==> src/rtl/range_pkg.sv <==
// Purpose: shared types and sizing helpers for the range encoder and its benches.
// Latency: n/a (declarations only).
// Backpressure: n/a.
package range_pkg;

    // Encoder control states, in visiting order.
    typedef enum logic [2:0] {
        IDLE,
        DIFF,
        SQX,
        SQY,
        SQRT,
        FIN,
        HOLD
    } re_state_e;

    localparam int DEF_N   = 8;
    localparam int H_W     = 2 * DEF_N + 1;      // squared-distance width
    localparam int ROOT_W  = DEF_N + 1;          // root / rA field width
    localparam int SAT_VAL = (1 << DEF_N) - 1;   // largest encodable radius

    function automatic int h_width(input int n);
        return 2 * n + 1;
    endfunction

    function automatic int root_width(input int n);
        return n + 1;
    endfunction

    function automatic int sat_value(input int n);
        return (1 << n) - 1;
    endfunction

    // Cycles from the accept edge to the cycle in which out_valid is first high.
    function automatic int latency(input int n);
        return 3 * n + 4;
    endfunction

endpackage

==> src/rtl/isqrt_ceil_seq.sv <==
// Purpose: iterative restoring square root (one root bit per cycle, MSB first) with ceil rounding and clamp.
// Latency: W/2 cycles after the start edge; done_o is high during the final iteration cycle.
// Backpressure: none; results hold until the next start, a new start restarts immediately.
//
// Ports: clk, rst (sync active-high), start_i loads rad_i; done_o flags the last iteration;
//        ceil_o = ceil(sqrt(rad_i)) clamped to MAXR; sat_o set when the clamp applied.
module isqrt_ceil_seq #(
    parameter int W    = 18,
    parameter int MAXR = 255
) (
    input  logic           clk,
    input  logic           rst,
    input  logic           start_i,
    input  logic [W-1:0]   rad_i,
    output logic           done_o,
    output logic [W/2-1:0] ceil_o,
    output logic           sat_o
);
    localparam int RW   = W / 2;
    localparam int REMW = RW + 3;   // remainder <= 2*root, plus two shifted-in bits
    localparam int CW   = (RW > 1) ? $clog2(RW) : 1;

    logic [W-1:0]    rad_q;
    logic [REMW-1:0] rem_q;
    logic [RW-1:0]   root_q;
    logic [CW-1:0]   cnt_q;
    logic            busy_q;

    logic [REMW-1:0] rem_sh;
    logic [REMW-1:0] trial;
    logic            ge;
    logic [RW:0]     ceil_w;

    // Bring down the next two radicand bits; the trial subtrahend is 4*root+1.
    assign rem_sh = {rem_q[REMW-3:0], rad_q[W-1 -: 2]};
    assign trial  = REMW'({root_q, 2'b01});
    assign ge     = (rem_sh >= trial);

    assign done_o = busy_q && (cnt_q == CW'(RW - 1));
    assign ceil_w = {1'b0, root_q} + {{RW{1'b0}}, (|rem_q)};
    assign sat_o  = (ceil_w > (RW + 1)'(MAXR));
    assign ceil_o = sat_o ? RW'(MAXR) : ceil_w[RW-1:0];

    always_ff @(posedge clk) begin
        if (rst) begin
            rad_q  <= '0;
            rem_q  <= '0;
            root_q <= '0;
            cnt_q  <= '0;
            busy_q <= 1'b0;
        end else if (start_i) begin
            rad_q  <= rad_i;
            rem_q  <= '0;
            root_q <= '0;
            cnt_q  <= '0;
            busy_q <= 1'b1;
        end else if (busy_q) begin
            rad_q  <= {rad_q[W-3:0], 2'b00};
            rem_q  <= ge ? (rem_sh - trial) : rem_sh;
            root_q <= {root_q[RW-2:0], ge};
            cnt_q  <= cnt_q + 1'b1;
            if (done_o) begin
                busy_q <= 1'b0;
            end
        end
    end

endmodule

==> src/rtl/range_encoder.sv <==
// Purpose: compute minimal radius rA (rA^2 >= dx^2+dy^2) and emit the {xA, yA, rA} anchor record.
// Latency: out_valid first high 3N+4 cycles after the accept edge; one record per 3N+5 cycles.
// Backpressure: record held stable in HOLD until out_ready; in_ready only while IDLE.
//
// Ports: clk, rst (sync active-high); g_input {xD,yD} and a_xy {xA,yA} taken on in_valid&in_ready;
//        e_output {xA,yA,rA}, sat (radius clamped to 2^N-1), out_valid/out_ready handshake.
// Build option: RANGE_ENCODER_DIST_OUT_EN adds dist_sq (the squared distance H), valid with out_valid.
module range_encoder
    import range_pkg::*;
#(
    parameter int N = DEF_N
) (
    input  logic           clk,
    input  logic           rst,
    input  logic [2*N-1:0] g_input,
    input  logic [2*N-1:0] a_xy,
    input  logic           in_valid,
    output logic           in_ready,
    output logic [3*N:0]   e_output,
    output logic           sat,
    output logic           out_valid,
    input  logic           out_ready
`ifdef RANGE_ENCODER_DIST_OUT_EN
    ,
    output logic [2*N:0]   dist_sq
`endif
);
    localparam int HW = h_width(N);
    localparam int RW = root_width(N);
    localparam int CW = (N > 1) ? $clog2(N) : 1;

    re_state_e state_q, state_d;

    logic [N-1:0]  xd_q, yd_q, xa_q, ya_q;
    logic [N-1:0]  magx_q, magy_q;
    logic [HW-1:0] h_q, h_d;
    logic [CW-1:0] cnt_q, cnt_d;
    logic [3*N:0]  out_q;
    logic          sat_q;

    logic [N:0]    dx, dy;
    logic [N-1:0]  mag_sel;
    logic [HW-1:0] pp;
    logic          last_bit;
    logic          accept;
    logic          sq_start, sq_done, sq_sat;
    logic [RW-1:0] sq_ceil;

    assign accept = in_valid && (state_q == IDLE);

    // Sign-extend to N+1 bits so the difference never overflows.
    assign dx = {xd_q[N-1], xd_q} - {xa_q[N-1], xa_q};
    assign dy = {yd_q[N-1], yd_q} - {ya_q[N-1], ya_q};

    // Shift-add squarer: cnt_q walks the multiplier bits of the same magnitude.
    assign mag_sel  = (state_q == SQY) ? magy_q : magx_q;
    assign pp       = mag_sel[cnt_q] ? (HW'(mag_sel) << cnt_q) : '0;
    assign last_bit = (cnt_q == CW'(N - 1));

    always_comb begin
        state_d  = state_q;
        h_d      = h_q;
        cnt_d    = cnt_q;
        sq_start = 1'b0;
        case (state_q)
            IDLE: begin
                h_d   = '0;
                cnt_d = '0;
                if (in_valid) state_d = DIFF;
            end
            DIFF: state_d = SQX;
            SQX: begin
                h_d   = h_q + pp;
                cnt_d = cnt_q + 1'b1;
                if (last_bit) begin
                    state_d = SQY;
                    cnt_d   = '0;
                end
            end
            SQY: begin
                h_d   = h_q + pp;
                cnt_d = cnt_q + 1'b1;
                if (last_bit) begin
                    // The root unit loads the final H on the same edge we enter SQRT.
                    state_d  = SQRT;
                    cnt_d    = '0;
                    sq_start = 1'b1;
                end
            end
            SQRT: if (sq_done) state_d = FIN;
            FIN:  state_d = HOLD;
            HOLD: if (out_ready) state_d = IDLE;
            default: state_d = IDLE;
        endcase
    end

    always_ff @(posedge clk) begin
        if (rst) begin
            state_q <= IDLE;
            h_q     <= '0;
            cnt_q   <= '0;
            xd_q    <= '0;
            yd_q    <= '0;
            xa_q    <= '0;
            ya_q    <= '0;
            magx_q  <= '0;
            magy_q  <= '0;
            out_q   <= '0;
            sat_q   <= 1'b0;
        end else begin
            state_q <= state_d;
            h_q     <= h_d;
            cnt_q   <= cnt_d;
            if (accept) begin
                {xd_q, yd_q} <= g_input;
                {xa_q, ya_q} <= a_xy;
            end
            if (state_q == DIFF) begin
                magx_q <= dx[N] ? N'(-dx) : dx[N-1:0];
                magy_q <= dy[N] ? N'(-dy) : dy[N-1:0];
            end
            if (state_q == FIN) begin
                out_q <= {xa_q, ya_q, sq_ceil};
                sat_q <= sq_sat;
            end
        end
    end

    isqrt_ceil_seq #(
        .W    (2 * N + 2),
        .MAXR (sat_value(N))
    ) u_isqrt (
        .clk     (clk),
        .rst     (rst),
        .start_i (sq_start),
        .rad_i   ({1'b0, h_d}),
        .done_o  (sq_done),
        .ceil_o  (sq_ceil),
        .sat_o   (sq_sat)
    );

    assign in_ready  = (state_q == IDLE);
    assign out_valid = (state_q == HOLD);
    assign e_output  = out_q;
    assign sat       = sat_q;

`ifdef RANGE_ENCODER_DIST_OUT_EN
    logic [HW-1:0] dist_q;

    always_ff @(posedge clk) begin
        if (rst) begin
            dist_q <= '0;
        end else if (state_q == FIN) begin
            dist_q <= h_q;
        end
    end

    assign dist_sq = dist_q;
`endif

endmodule

==> config.mk <==
export PLATFORM = asap7
export DESIGN_NAME = range_encoder
export DESIGN_NICKNAME = d
export VERILOG_FILES = /design/src/rtl/range_pkg.sv /design/src/rtl/isqrt_ceil_seq.sv /design/src/rtl/range_encoder.sv
export SDC_FILE = /design/constraint.sdc
export NUM_CORES = 1
export LEC_CHECK = 0
export ABC_AREA = 1
export BUFFER_PORTS_ARGS = -buffer_cell BUFx4_ASAP7_75t_R
export CAP_MARGIN = 20
export CORE_ASPECT_RATIO = 2
export CORE_MARGIN = 0.5
export CORE_UTILIZATION = 35
export CORNER = BC
export CTS_CLUSTER_DIAMETER = 5
export DETAILED_ROUTE_END_ITERATION = 8
export PLACE_DENSITY_LB_ADDON = 0.12
export SYNTH_ARGS = -nofsm -noshare
export SYNTH_HDL_FRONTEND = slang
export SYNTH_SLANG_ARGS = --single-unit
==> constraint.sdc <==
# times in ps, capacitances in fF
create_clock -name clk -period 631 [get_ports clk]
set_input_delay 31.55 -clock clk [delete_from_list [all_inputs] [get_ports clk]]
set_output_delay 31.55 -clock clk [all_outputs]
set_load 1 [all_outputs]
==> asap7_excerpts/config.mk <==
# Excerpt of asap7/config.mk
# A value set with ?= is a default, which the design's own settings replace.
export DONT_USE_CELLS          = *x1p*_ASAP7* *xp*_ASAP7*
export DONT_USE_CELLS          += SDF* ICG*
export MIN_ROUTING_LAYER       ?= M2
export MIN_CLK_ROUTING_LAYER   ?= M4
export MAX_ROUTING_LAYER       ?= M7
==> asap7_excerpts/tech.lef <==
# Excerpt of asap7/lef/asap7_tech_1x_201209.lef
LAYER M2
  TYPE ROUTING ;
  DIRECTION HORIZONTAL ;
  WIDTH 0.018 ;
  PITCH 0.045 0.036 ;
END M2
LAYER M3
  TYPE ROUTING ;
  DIRECTION VERTICAL ;
  PITCH 0.036 ;
  WIDTH 0.018 ;
END M3
LAYER M4
  TYPE ROUTING ;
  DIRECTION HORIZONTAL ;
  PITCH 0.048 ;
  WIDTH 0.024 ;
END M4
LAYER M5
  TYPE ROUTING ;
  DIRECTION VERTICAL ;
  PITCH 0.048 ;
  WIDTH 0.024 ;
END M5
LAYER M6
  TYPE ROUTING ;
  DIRECTION HORIZONTAL ;
  PITCH 0.064 ;
  WIDTH 0.032 ;
END M6
LAYER M7
  TYPE ROUTING ;
  DIRECTION VERTICAL ;
  PITCH 0.064 ;
  WIDTH 0.032 ;
  TYPE ROUTING ;
  DIRECTION VERTICAL ;
END M7
# Excerpt of asap7/lef/asap7sc7p5t_28_R_1x_220121a.lef
SITE asap7sc7p5t
  CLASS CORE ;
  SIZE 0.054 BY 0.270 ;
END asap7sc7p5t
==> asap7_excerpts/setRC.tcl <==
# Excerpt of asap7/setRC.tcl
# kohm/um and fF/um, for estimates until the routed wires are extracted.
set_layer_rc -layer M2 -resistance 4.62311E-02 -capacitance 1.84542E-01
set_layer_rc -layer M3 -resistance 3.63251E-02 -capacitance 1.53955E-01
set_layer_rc -layer M4 -resistance 2.03083E-02 -capacitance 1.89434E-01
set_layer_rc -layer M5 -resistance 1.93005E-02 -capacitance 1.71593E-01
set_layer_rc -layer M6 -resistance 1.18619E-02 -capacitance 1.76146E-01
set_layer_rc -layer M7 -resistance 1.25311E-02 -capacitance 1.47030E-01
set_wire_rc -signal -resistance 3.23151E-02 -capacitance 1.73323E-01
set_wire_rc -clock -resistance 5.13971E-02 -capacitance 1.44549E-01
==> asap7_excerpts/cells.lib <==
/* Parts of the Liberty data used for synthesis and timing (excerpt, values as in the source).
   Cells: for some kinds of gate, the type with the most total area after synthesis. It also covers
   part of the worst setup path after synthesis. Delay tables are given for some arcs of that path.
   Further tables are examples, with their first few index points only. Units and nominal
   conditions, the same in each file, are given once. Everything else is left out. */
/* asap7/lib/NLDM/asap7sc7p5t_AO_RVT_FF_nldm_211120.lib.gz */
library (asap7sc7p5t_AO_RVT_FF_nldm_211120) {
  delay_model : table_lookup;
  capacitive_load_unit (1,ff);
  leakage_power_unit : "1pW";
  time_unit : "1ps";
  voltage_unit : "1V";
  nom_temperature : 0;
  nom_voltage : 0.77;
  operating_conditions (PVT_0P77V_0C) {
    process : 1;
    temperature : 0;
    voltage : 0.77;
  }
  cell (AOI21x1_ASAP7_75t_R) {
    area : 0.11664;
    leakage_power () {
      value : 80.7926;
    }
    pin (Y) {
      direction : output;
      function : "(!A1 * !B) + (!A2 * !B)";
      max_capacitance : 23.04;
    }
    pin (A1) {
      direction : input;
      capacitance : 1.23979;
    }
    pin (A2) {
      direction : input;
      capacitance : 1.08977;
    }
    pin (B) {
      direction : input;
      capacitance : 1.24162;
    }
  }
}
/* asap7/lib/NLDM/asap7sc7p5t_INVBUF_RVT_FF_nldm_220122.lib.gz */
library (asap7sc7p5t_INVBUF_RVT_FF_nldm_211120) {
  lu_table_template (delay_template_7x7_x1) {
    variable_1 : input_net_transition;
    variable_2 : total_output_net_capacitance;
  }
  cell (INVx1_ASAP7_75t_R) {
    area : 0.04374;
    leakage_power () {
      value : 32.6162;
    }
    pin (Y) {
      direction : output;
      function : "!A";
      max_capacitance : 46.08;
      timing () {
        related_pin : "A";
        timing_sense : negative_unate;
        timing_type : combinational;
        cell_fall (delay_template_7x7_x1) {
          index_1 ("5, 10, 20, 40, 80, 160, 320");
          index_2 ("0.72, 1.44, 2.88, 5.76, 11.52, 23.04, 46.08");
          values ( \
            "4.69356, 6.37879, 9.72935, 16.3992, 29.7051, 56.2699, 109.458", \
            "5.91043, 7.93671, 11.3697, 17.9746, 31.2557, 57.8164, 110.967", \
            "7.4414, 10.1602, 14.3589, 21.2492, 34.4354, 61.0358, 114.182", \
            "9.35102, 13.0167, 18.6943, 27.2499, 40.9069, 67.4718, 120.526", \
            "11.6061, 16.525, 24.021, 35.6269, 53.035, 80.1167, 133.667", \
            "14.0438, 20.6049, 30.6629, 45.8437, 69.4384, 104.651, 159.314", \
            "15.9662, 24.7547, 38.2493, 58.9832, 90.5531, 137.12, 207.424" \
          );
        }
      }
    }
    pin (A) {
      direction : input;
      capacitance : 0.683716;
    }
  }
}
/* asap7/lib/NLDM/asap7sc7p5t_OA_RVT_FF_nldm_211120.lib.gz */
library (asap7sc7p5t_OA_RVT_FF_nldm_211120) {
  lu_table_template (delay_template_7x7_x1) {
    variable_1 : input_net_transition;
    variable_2 : total_output_net_capacitance;
  }
  cell (OA21x2_ASAP7_75t_R) {
    area : 0.10206;
    pin (Y) {
      direction : output;
      function : "(A1 * B) + (A2 * B)";
      max_capacitance : 92.16;
      timing () {
        related_pin : "A1";
        timing_sense : positive_unate;
        timing_type : combinational;
        cell_rise (delay_template_7x7_x1) {
          index_1 ("5, 10, 20, 40, 80, 160, 320");
          index_2 ("1.44, 2.88, 5.76, 11.52, 23.04, 46.08, 92.16");
          values ( \
            "15.7801, 18.3333, 22.7067, 30.6648, 46.0091, 76.4574, 137.218", \
            "17.2546, 19.8084, 24.1784, 32.1385, 47.4927, 77.9388, 138.706", \
            "20.0816, 22.6091, 26.9702, 34.9336, 50.287, 80.7305, 141.501", \
            "24.225, 26.8158, 31.2289, 39.2793, 54.6635, 85.1009, 145.87", \
            "29.7245, 32.3504, 36.7253, 44.8101, 60.2376, 90.7811, 151.581", \
            "36.7667, 39.6099, 44.1351, 52.1451, 67.4722, 97.9856, 158.933", \
            "45.6464, 48.9037, 53.8097, 61.9531, 77.3175, 107.738, 168.625" \
          );
        }
      }
    }
    pin (A1) {
      direction : input;
      capacitance : 0.618357;
    }
    pin (A2) {
      direction : input;
      capacitance : 0.64849;
    }
    pin (B) {
      direction : input;
      capacitance : 0.636321;
    }
  }
  cell (OAI21x1_ASAP7_75t_R) {
    area : 0.11664;
    leakage_power () {
      value : 91.5746;
    }
    pin (Y) {
      direction : output;
      function : "(!A1 * !A2) + (!B)";
      max_capacitance : 46.08;
    }
    pin (A1) {
      direction : input;
      capacitance : 1.23921;
    }
    pin (A2) {
      direction : input;
      capacitance : 1.07892;
    }
    pin (B) {
      direction : input;
      capacitance : 1.37889;
    }
  }
}
/* asap7/lib/NLDM/asap7sc7p5t_SIMPLE_RVT_FF_nldm_211120.lib.gz */
library (asap7sc7p5t_SIMPLE_RVT_FF_nldm_250407) {
  cell (NAND2x1_ASAP7_75t_R) {
    area : 0.08748;
    cell_leakage_power : 73.0228;
    leakage_power () {
      value : 73.0228;
    }
    pin (Y) {
      direction : output;
      function : "(!A) + (!B)";
      max_capacitance : 46.08;
    }
    pin (A) {
      direction : input;
      capacitance : 1.07898;
    }
    pin (B) {
      direction : input;
      capacitance : 1.08055;
    }
  }
}
/* asap7/lib/NLDM/asap7sc7p5t_SEQ_RVT_FF_nldm_220123.lib */
library (asap7sc7p5t_SEQ_RVT_FF_nldm_220123) {
  power_lut_template (passive_power_template_7x1) {
    variable_1 : input_transition_time;
  }
  cell (DFFHQNx1_ASAP7_75t_R) {
    area : 0.2916;
    leakage_power () {
      value : 150.698;
    }
    pin (QN) {
      direction : output;
      function : "IQN";
      max_capacitance : 46.08;
    }
    pin (CLK) {
      direction : input;
      capacitance : 0.52201;
      internal_power () {
        when : "(!D * !QN)";
        fall_power (passive_power_template_7x1) {
          index_1 ("5, 10");
          values ( \
            "0.729938, 0.724046" \
          );
        }
      }
    }
    pin (D) {
      direction : input;
      capacitance : 0.62135;
    }
    ff (IQN,IQNN) {
      clocked_on : "CLK";
      next_state : "!D";
    }
  }
}
## Word level (Yosys, flattened, before mapping)

Cells that the tools add are included.

- Memory bits (read-only): 0
- Memories: 0
- Bits in latches: 0
- Memory bits (writable): 0
- Register bits: 141
- Output and inout port bits: 28

- Eq/ne operators: 13
- Bitwise gates (word level): 0
- Reductions and logical operators: 9
- $mul: 0
- Add/subtract/negate cells: 9
- Divide/modulo/power cells: 0
- Muxes and demuxes: 24
- $lt $le $gt $ge: 3
- Shift operators: 1

Operators by type and width:

| cell | count |
|---|---|
| $mux W17 | 3 |
| $pmux W17 S2 | 1 |
| $mux W8 | 3 |
| $pmux W3 S7 | 1 |
| $mux W3 | 6 |
| $sub A8 B8 Y9 | 2 |
| $add A17 B17 Y17 | 1 |
| $shl A8 B3 Y17 | 1 |
| $neg A8 Y8 | 2 |
| $eq A3 B3 Y1 const B | 4 |
| $ge A12 B11 Y1 | 1 |
| $mux W12 | 1 |
| $reduce_or A12 Y1 | 1 |
| $sub A12 B11 Y12 | 1 |
| $add A9 B1 Y10 | 1 |
| $gt A10 B8 Y1 const B | 1 |
| $mux W9 | 1 |
| $ne A2 B2 Y1 const B | 4 |
| $eq A3 B2 Y1 const B | 2 |
| $mux W1 | 6 |
| $pmux W3 S2 | 1 |
| $reduce_and A5 Y1 | 1 |
| $add A4 B1 Y4 const B | 1 |
| $eq A4 B4 Y1 const B | 1 |
| other kinds (9) | 12 |

## Longest topological paths before layout

- Word-level depth: 8
- Mapped depth: 22

## Modules after synthesis

A second synthesis with hierarchy kept.

- Cells, all modules: 1241
- Area, all modules: 148.978 um^2

By module, submodules not included:

| module | cells an instance | instances | sequential area each (um^2) | area an instance (um^2) |
|---|---|---|---|---|
| range_encoder | 859 | 1 | 28.285 | 103.533 |
| isqrt_ceil_seq | 382 | 1 | 12.830 | 45.446 |

## Worst setup path before layout

Ideal clock, no wire load.

- Path kind: register to register
- Start: register xa_q[0]
- End: register magx_q[7]
- Path slack: 208.7 ps
- Arrival time: 407.2 ps
- Clock period less this slack: 422.3 ps
- Path buffers: 0
- Stages on the path, launching flop included: 23
- Library setup time: 15.1 ps
- Required time: 615.9 ps
- Path through: DFFHQNx1 -> INVx1 -> AND2x2 -> FAx1 -> INVx1 -> FAx1 -> INVx1 -> FAx1 -> FAx1 -> INVx1 -> FAx1 -> FAx1 -> FAx1 -> INVx1 -> AO21x1 -> OA21x2 -> OA21x2 -> OA21x2 -> OA21x2 -> INVx1 -> AO21x1 -> XNOR2x2 -> OA21x2

- Word-level cells in the longest chain between the ends: 3

RTL lines:

| what | RTL line | source |
|---|---|---|
| start, declared | range_encoder.sv:34 | `logic [N-1:0] xd_q, yd_q, xa_q, ya_q;` |
| start signal, assigned | range_encoder.sv:116 | `{xa_q, ya_q} <= a_xy;` |
| $sub A8 B8 Y9 (*) | range_encoder.sv:52 | `assign dx = {xd_q[N-1], xd_q} - {xa_q[N-1], xa_q};` |
| $neg A8 Y8 | range_encoder.sv:119 | `magx_q <= dx[N] ? N'(-dx) : dx[N-1:0];` |
| $mux W8 (*) | range_encoder.sv:119 |  |
| end signal, assigned | range_encoder.sv:119 |  |
| end, declared | range_encoder.sv:35 | `logic [N-1:0] magx_q, magy_q;` |

Every way passes the cells marked *; elsewhere a longest branch is shown, timed or not.
A chain may end at the register's enable or synchronous reset.

## Final worst setup path

- Start: register cnt_q[0]
- End: register u_isqrt.rad_q[13]

- Word-level cells in the longest chain between the ends: 6

RTL lines:

| what | RTL line | source |
|---|---|---|
| start, declared | range_encoder.sv:37 | `logic [CW-1:0] cnt_q, cnt_d;` |
| start signal, assigned | range_encoder.sv:113 | `cnt_q <= cnt_d;` |
| $bmux W1 S3 | range_encoder.sv:57 | `assign pp = mag_sel[cnt_q] ? (HW'(mag_sel) << cnt_q) : '0;` |
| $mux W1 (not written as such) | range_encoder.sv:57 |  |
| $mux W17 | range_encoder.sv:57 |  |
| $add A17 B17 Y17 | range_encoder.sv:73, range_encoder.sv:81 |  |
| $pmux W17 S2 | range_encoder.sv:65 | `case (state_q)` |
| $mux W17 | isqrt_ceil_seq.sv:51 | `end else if (start_i) begin` |
| end signal, assigned | isqrt_ceil_seq.sv:52 | `rad_q <= rad_i;` |
| end signal, assigned | isqrt_ceil_seq.sv:58 | `rad_q <= {rad_q[W-3:0], 2'b00};` |
| end, declared | isqrt_ceil_seq.sv:23 | `logic [W-1:0] rad_q;` |

Several ways; a longest one is shown, not always the timed one. The select of a mux whose other input is x is not followed.

## Cells and area after synthesis, for the excerpt's cell types

Instances and area:

| cell | count | area (um^2) |
|---|---|---|
| DFFHQNx1 | 140 | 40.824 |
| NAND2x1 | 141 | 12.335 |
| OAI21x1 | 104 | 12.131 |
| AOI21x1 | 81 | 9.448 |
| INVx1 | 178 | 7.786 |
| OA21x2 | 73 | 7.450 |
| other types (33) | 450 | 51.278 |
| all cells | 1167 | 141.251 |

## Cell delays on the worst setup path before layout

Ideal clock, no wire load.

- Path kind: register to register
- Clock arrival at the launching flip-flop: 0.0 ps

Arcs:

| cell | timing arc | transitions | input transition (ps) | fanout | load (fF) | arc delay (ps) |
|---|---|---|---|---|---|---|
| DFFHQNx1 | CLK -> QN | rise -> rise | 0.0 | 3 | 2.84 | 40.8 |
| INVx1 | A -> Y | rise -> fall | 25.7 | 2 | 1.17 | 9.9 |
| AND2x2 | A -> Y | fall -> fall | 11.9 | 1 | 1.65 | 17.4 |
| FAx1 | CI -> CON | fall -> rise | 8.0 | 1 | 0.68 | 14.1 |
| INVx1 | A -> Y | rise -> fall | 27.4 | 1 | 1.65 | 11.9 |
| FAx1 | CI -> CON | fall -> rise | 14.5 | 1 | 0.68 | 16.1 |
| INVx1 | A -> Y | rise -> fall | 26.6 | 1 | 1.65 | 11.8 |
| FAx1 | CI -> CON | fall -> rise | 14.4 | 1 | 1.65 | 21.3 |
| FAx1 | CI -> CON | rise -> fall | 36.1 | 1 | 0.68 | 18.3 |
| INVx1 | A -> Y | fall -> rise | 24.2 | 1 | 1.65 | 13.1 |
| FAx1 | CI -> CON | rise -> fall | 16.0 | 1 | 1.65 | 18.2 |
| FAx1 | CI -> CON | fall -> rise | 29.5 | 1 | 1.65 | 25.8 |
| FAx1 | CI -> CON | rise -> fall | 37.9 | 2 | 1.30 | 22.1 |
| INVx1 | A -> Y | fall -> rise | 28.9 | 6 | 4.20 | 22.3 |
| AO21x1 | B -> Y | rise -> rise | 30.6 | 2 | 1.56 | 17.9 |
| OA21x2 | B -> Y | rise -> rise | 12.5 | 2 | 1.56 | 17.8 |
| OA21x2 | B -> Y | rise -> rise | 9.5 | 2 | 1.56 | 17.3 |
| OA21x2 | B -> Y | rise -> rise | 9.5 | 2 | 1.56 | 17.3 |
| OA21x2 | B -> Y | rise -> rise | 9.9 | 2 | 1.60 | 17.4 |
| INVx1 | A -> Y | rise -> fall | 10.0 | 1 | 0.63 | 5.7 |
| AO21x1 | B -> Y | fall -> fall | 6.2 | 1 | 0.92 | 15.8 |
| XNOR2x2 | B -> Y | fall -> rise | 8.8 | 1 | 0.61 | 20.1 |
| OA21x2 | A1 -> Y | rise -> rise | 6.9 | 1 | 0.62 | 14.9 |

- Arrival time: 407.2 ps
- Required time: 615.9 ps
- Path slack: 208.7 ps

==> out/metrics.csv <==
stage;metric;value;unit
run_status;status;finished clean;
die;core_area;401;µm²
global_route;grt_pass1_wl;4680;µm
synth;synth_cells;1167;
clock_network;cts_tree;built;
critical_path;worstPathRequired;675;ps
placed_design;gp_congestion;0.545;
timing;final.setup_skew;9.34;ps
global_route;grt_pass1_vias;9179;
pwr;powerDensity;8560;nW/µm²
critical_path;cp-start-kind;flip-flop;
final_layout;layout-drive-gt1-share;28.8;%
pwr;irDropWorstVdd;3010;µV
detailed_routing;wl_per_cell;2.02;µm
synth;synth-main-ff-cell;DFFHQNx1;
synth;yosysTopAreaCell;DFFHQNx1;
synth;syn-num-nets;1222;
synth;seq_area_frac_synth;28.9;%
pwr;p_seq_share;29.5;%
pwr;p_int;925;µW
die;die_height;29.4;µm
pwr;p_comb_share;31.2;%
placed_design;dp_hpwl;2220;µm
synth;synth_warnings;1;
placed_design;place_area;149;µm²
clock_network;htreeDepth;4;
timing;final_max_slew_viol_count;0;
detailed_routing;drt_pass1_iterations;3;
die;die-area;447;µm²
pwr;cellLeakagePower;104;nW
final_layout;regArea;40.8;µm²
synth;synth_xor_area_share;5.22;%
critical_path;reg2reg_to;u_isqrt.rad_q[13]$_SDFFE_PP0P_;
clock_network;cts.root.buffer_cell;BUFx8;
synth;synth_compound_area_share;31.7;%
clock_network;cts_made_buffers;17;
critical_path;critical_path.max_fanout;21;
final_layout;syn_to_final_growth;13.5;%
final_layout;antenna_cells;0;
synth;avgSynthCellArea;0.121;µm²
final_layout;fillerInstances;2065;
detailed_routing;drt_iter0_markers;101;
placed_design;place_ws;179;ps
synth;synth.top_cell.area_share;28.9;%
critical_path;r2r_cells;17;
clock_network;cts_resized;0;
placed_design;io_buffers;62;
detailed_routing;vias_per_cell;6.61;
detailed_routing;drcViolationCount;0;
pwr;p_clk_share;39.3;%
worst_hold_path;whs_endpoint;xd_q[3]$_SDFFE_PP0P_;
timing;finalSetupTns;0;ps
worst_hold_path;hold_start;g_input[11];
clock_network;path_clk_slew;11;ps
timing;fin_ws;170;ps
timing;slew_headroom;26.5;%
final_layout;final_area;160;µm²
final_layout;fin_nets;1279;
synth;synth.ff_latch_count;140;
clock_network;clockBufferDepth;2;
die;dieWidth;15.2;µm
critical_path;r2r_slack;170;ps
timing;finalCriticalPeriod;461;ps
synth;synth_comb_area_leader;compound AO/OA/AOI/OAI gates;
global_route;overflow;0;
detailed_routing;final_antenna_net_count;0;
global_route;grt_max_degree;65;
detailed_routing;wl;2930;µm
synth;async_flop_share;0;%
timing;rsz0062_at_grt;false;
global_route;grtUsageTotal;8.22;%
die;ios;64;
critical_path;cp-end-kind;flip-flop;
worst_hold_path;min-delay-path-class;input port to flip-flop;
critical_path;reg2reg_from;cnt_q[0]$_SDFFE_PP0P_;
synth;synth_cell_types;39;
clock_network;cts_setup_buffers;0;
clock_network;cts.sinks;140;
synth;synth.area.top_cells;DFFHQNx1, NAND2x1, OAI21x1;
timing;worstMarginPinSlew;235;ps
pwr;switching_share;32.6;%
synth;yosys.area_share.simple;21.7;%
timing;fmax;2.17;GHz
final_layout;multiInputGateArea;86.8;µm²
detailed_routing;vias;9558;
die;rows;105;
critical_path;arrival;505;ps
critical_path;critPathKind;flip-flop to flip-flop;
pwr;switchingPower;447;µW
job;drv_cap;0;
synth;syn_area;141;µm²
timing;finalSetupViolations;0;
synth;synthAdderAreaFrac;2.84;%
timing;hold_violations;0;
die;initial_core_util;35.2;%
clock_network;ctsHoldBuffers;33;
worst_hold_path;whs_path_depth;3;
clock_network;clock_latency;63;ps
timing;fin_crit_sh;73.1;%
worst max path at each step:
stage | depth (start not counted) | slack (ps) | endpoint | from
final | 17 | 170 | u_isqrt.rad_q[13]$_SDFFE_PP0P_ | cnt_q[0]$_SDFFE_PP0P_
after global routing | 17 | 147 | u_isqrt.rad_q[13]$_SDFFE_PP0P_ | cnt_q[0]$_SDFFE_PP0P_
after CTS | 17 | 178 | u_isqrt.rad_q[13]$_SDFFE_PP0P_ | cnt_q[0]$_SDFFE_PP0P_
after detailed placement | 18 | 179 | h_q[16]$_SDFF_PP0_ | state_q[2]$_SDFFE_PP0P_
after global placement | 18 | 184 | h_q[16]$_SDFF_PP0_ | state_q[2]$_SDFFE_PP0P_
after floorplan | 22 | 209 | magx_q[7]$_SDFFE_PP0P_ | xa_q[0]$_SDFFE_PP0P_
worst max-delay path, stage by stage (launching register included):
cell and delay (ps):
DFFHQNx1 34, BUFx3 35, INVx1 87, OAI21x1 36, OAI21x1 16, OAI21x1 21
NAND2x2 43, NAND3x1 24, NAND2x2 22, NOR2x1 17, NAND2x1 10, INVx1 11
NAND3x1 14, NAND2x1 10, AND2x2 17, OAI21x1 10, NAND2x1 10, OAI21x1 11
cell usage after synthesis (11+ instances only):
cell type,n
INVx1,178
NAND2x1,141
DFFHQNx1,140
OAI21x1,104
AOI21x1,81
NOR2x1,73
OA21x2,73
AO21x1,69
BUFx2,50
OA211x2,45
AND2x2,38
XOR2x2,35
NAND3x1,21
FAx1,19
NOR3x1,14
AO32x1,11
AOI221x1,11
XNOR2x2,11
placed cells by master (no fill, tap or decap), types with 14 or more instances in the layout:
cell type | Yosys | routed
INVx1 | 178 | 177
AND2x2 | 38 | 38
XOR2x2 | 35 | 35
NOR3x1 | 14 | 14
OA211x2 | 45 | 45
BUFx2 | 50 | 33
FAx1 | 19 | 19
OAI21x1 | 104 | 104
AOI21x1 | 81 | 81
OA21x2 | 73 | 73
BUFx4 | 1 | 62
DFFHQNx1 | 140 | 140
NOR2x1 | 73 | 73
NAND2x1 | 141 | 140
AO21x1 | 69 | 69
NAND3x1 | 21 | 21
BUFx16f | 0 | 16
cell type report:
class	count	area share [%]
Multi-Input combinational cell	780	54.1
Inverter	183	5.08
Tie cell	1	0.0273
Clock inverter	10	1.14
Clock buffer	22	4.55
Tap cell	210	3.82
Timing Repair Buffer	101	5.77
Sequential cell	140	25.5
stage by stage:
stage / power (mW) / util [%] / hold WS [ps] / instances
floorplan: 0.805 / - / 35.1 / 1167
global placement: 0.840 / 37.1 / 36.0 / 1382
detailed placement: 0.842 / 37.1 / 36.2 / 1382
CTS: 1.38 / 40.0 / 3.27 / 1447
global route: 1.41 / 40.0 / 2.99 / 1447
finish: 1.37 / 40.0 / 4.63 / 1447
logic make-up after synthesis:
group,count (synthesis)
AOI/OAI and AO/OA,400
and+or+nand+nor,314
buffers and inverters,246
DFF,140
xor gates and xnor gates,46
adders and majority gates,20
other,1
state kept, by name, summed over array words and instances (netlist names):
| name | count |
|---|---|
| cnt_q | 3 |
| u_isqrt.cnt_q | 4 |
| xa_q | 8 |
| u_isqrt.rem_q | 12 |
| xd_q | 8 |
| yd_q | 8 |
| magy_q | 8 |
| h_q | 17 |
| sat | 1 |
| e_output | 24 |
| ya_q | 8 |
| magx_q | 8 |
| u_isqrt.busy_q | 1 |
| u_isqrt.root_q | 9 |
| u_isqrt.rad_q | 18 |
| state_q | 3 |
metal layers:
| metal | GRT usage [%] | wire [µm] |
|---|---|---|
| M2 | 18.9 | 1230 |
| M4 | 1.59 | 114 |
| M3 | 17.2 | 1530 |
| M7 | 0 | 0 |
| M6 | 0 | 0 |
| M5 | 2.08 | 56 |
power by group through the flow:
stage	registers, mW	clock network [mW]	logic (mW)
3_5_place_dp	0.415	0	0.426
4_1_cts	0.405	0.546	0.432
5_1_grt	0.406	0.557	0.450
6_report	0.405	0.540	0.428
2_1_floorplan	0.410	0	0.395
3_3_place_gp	0.415	0	0.425
Power figures use the tool's default switching activity.
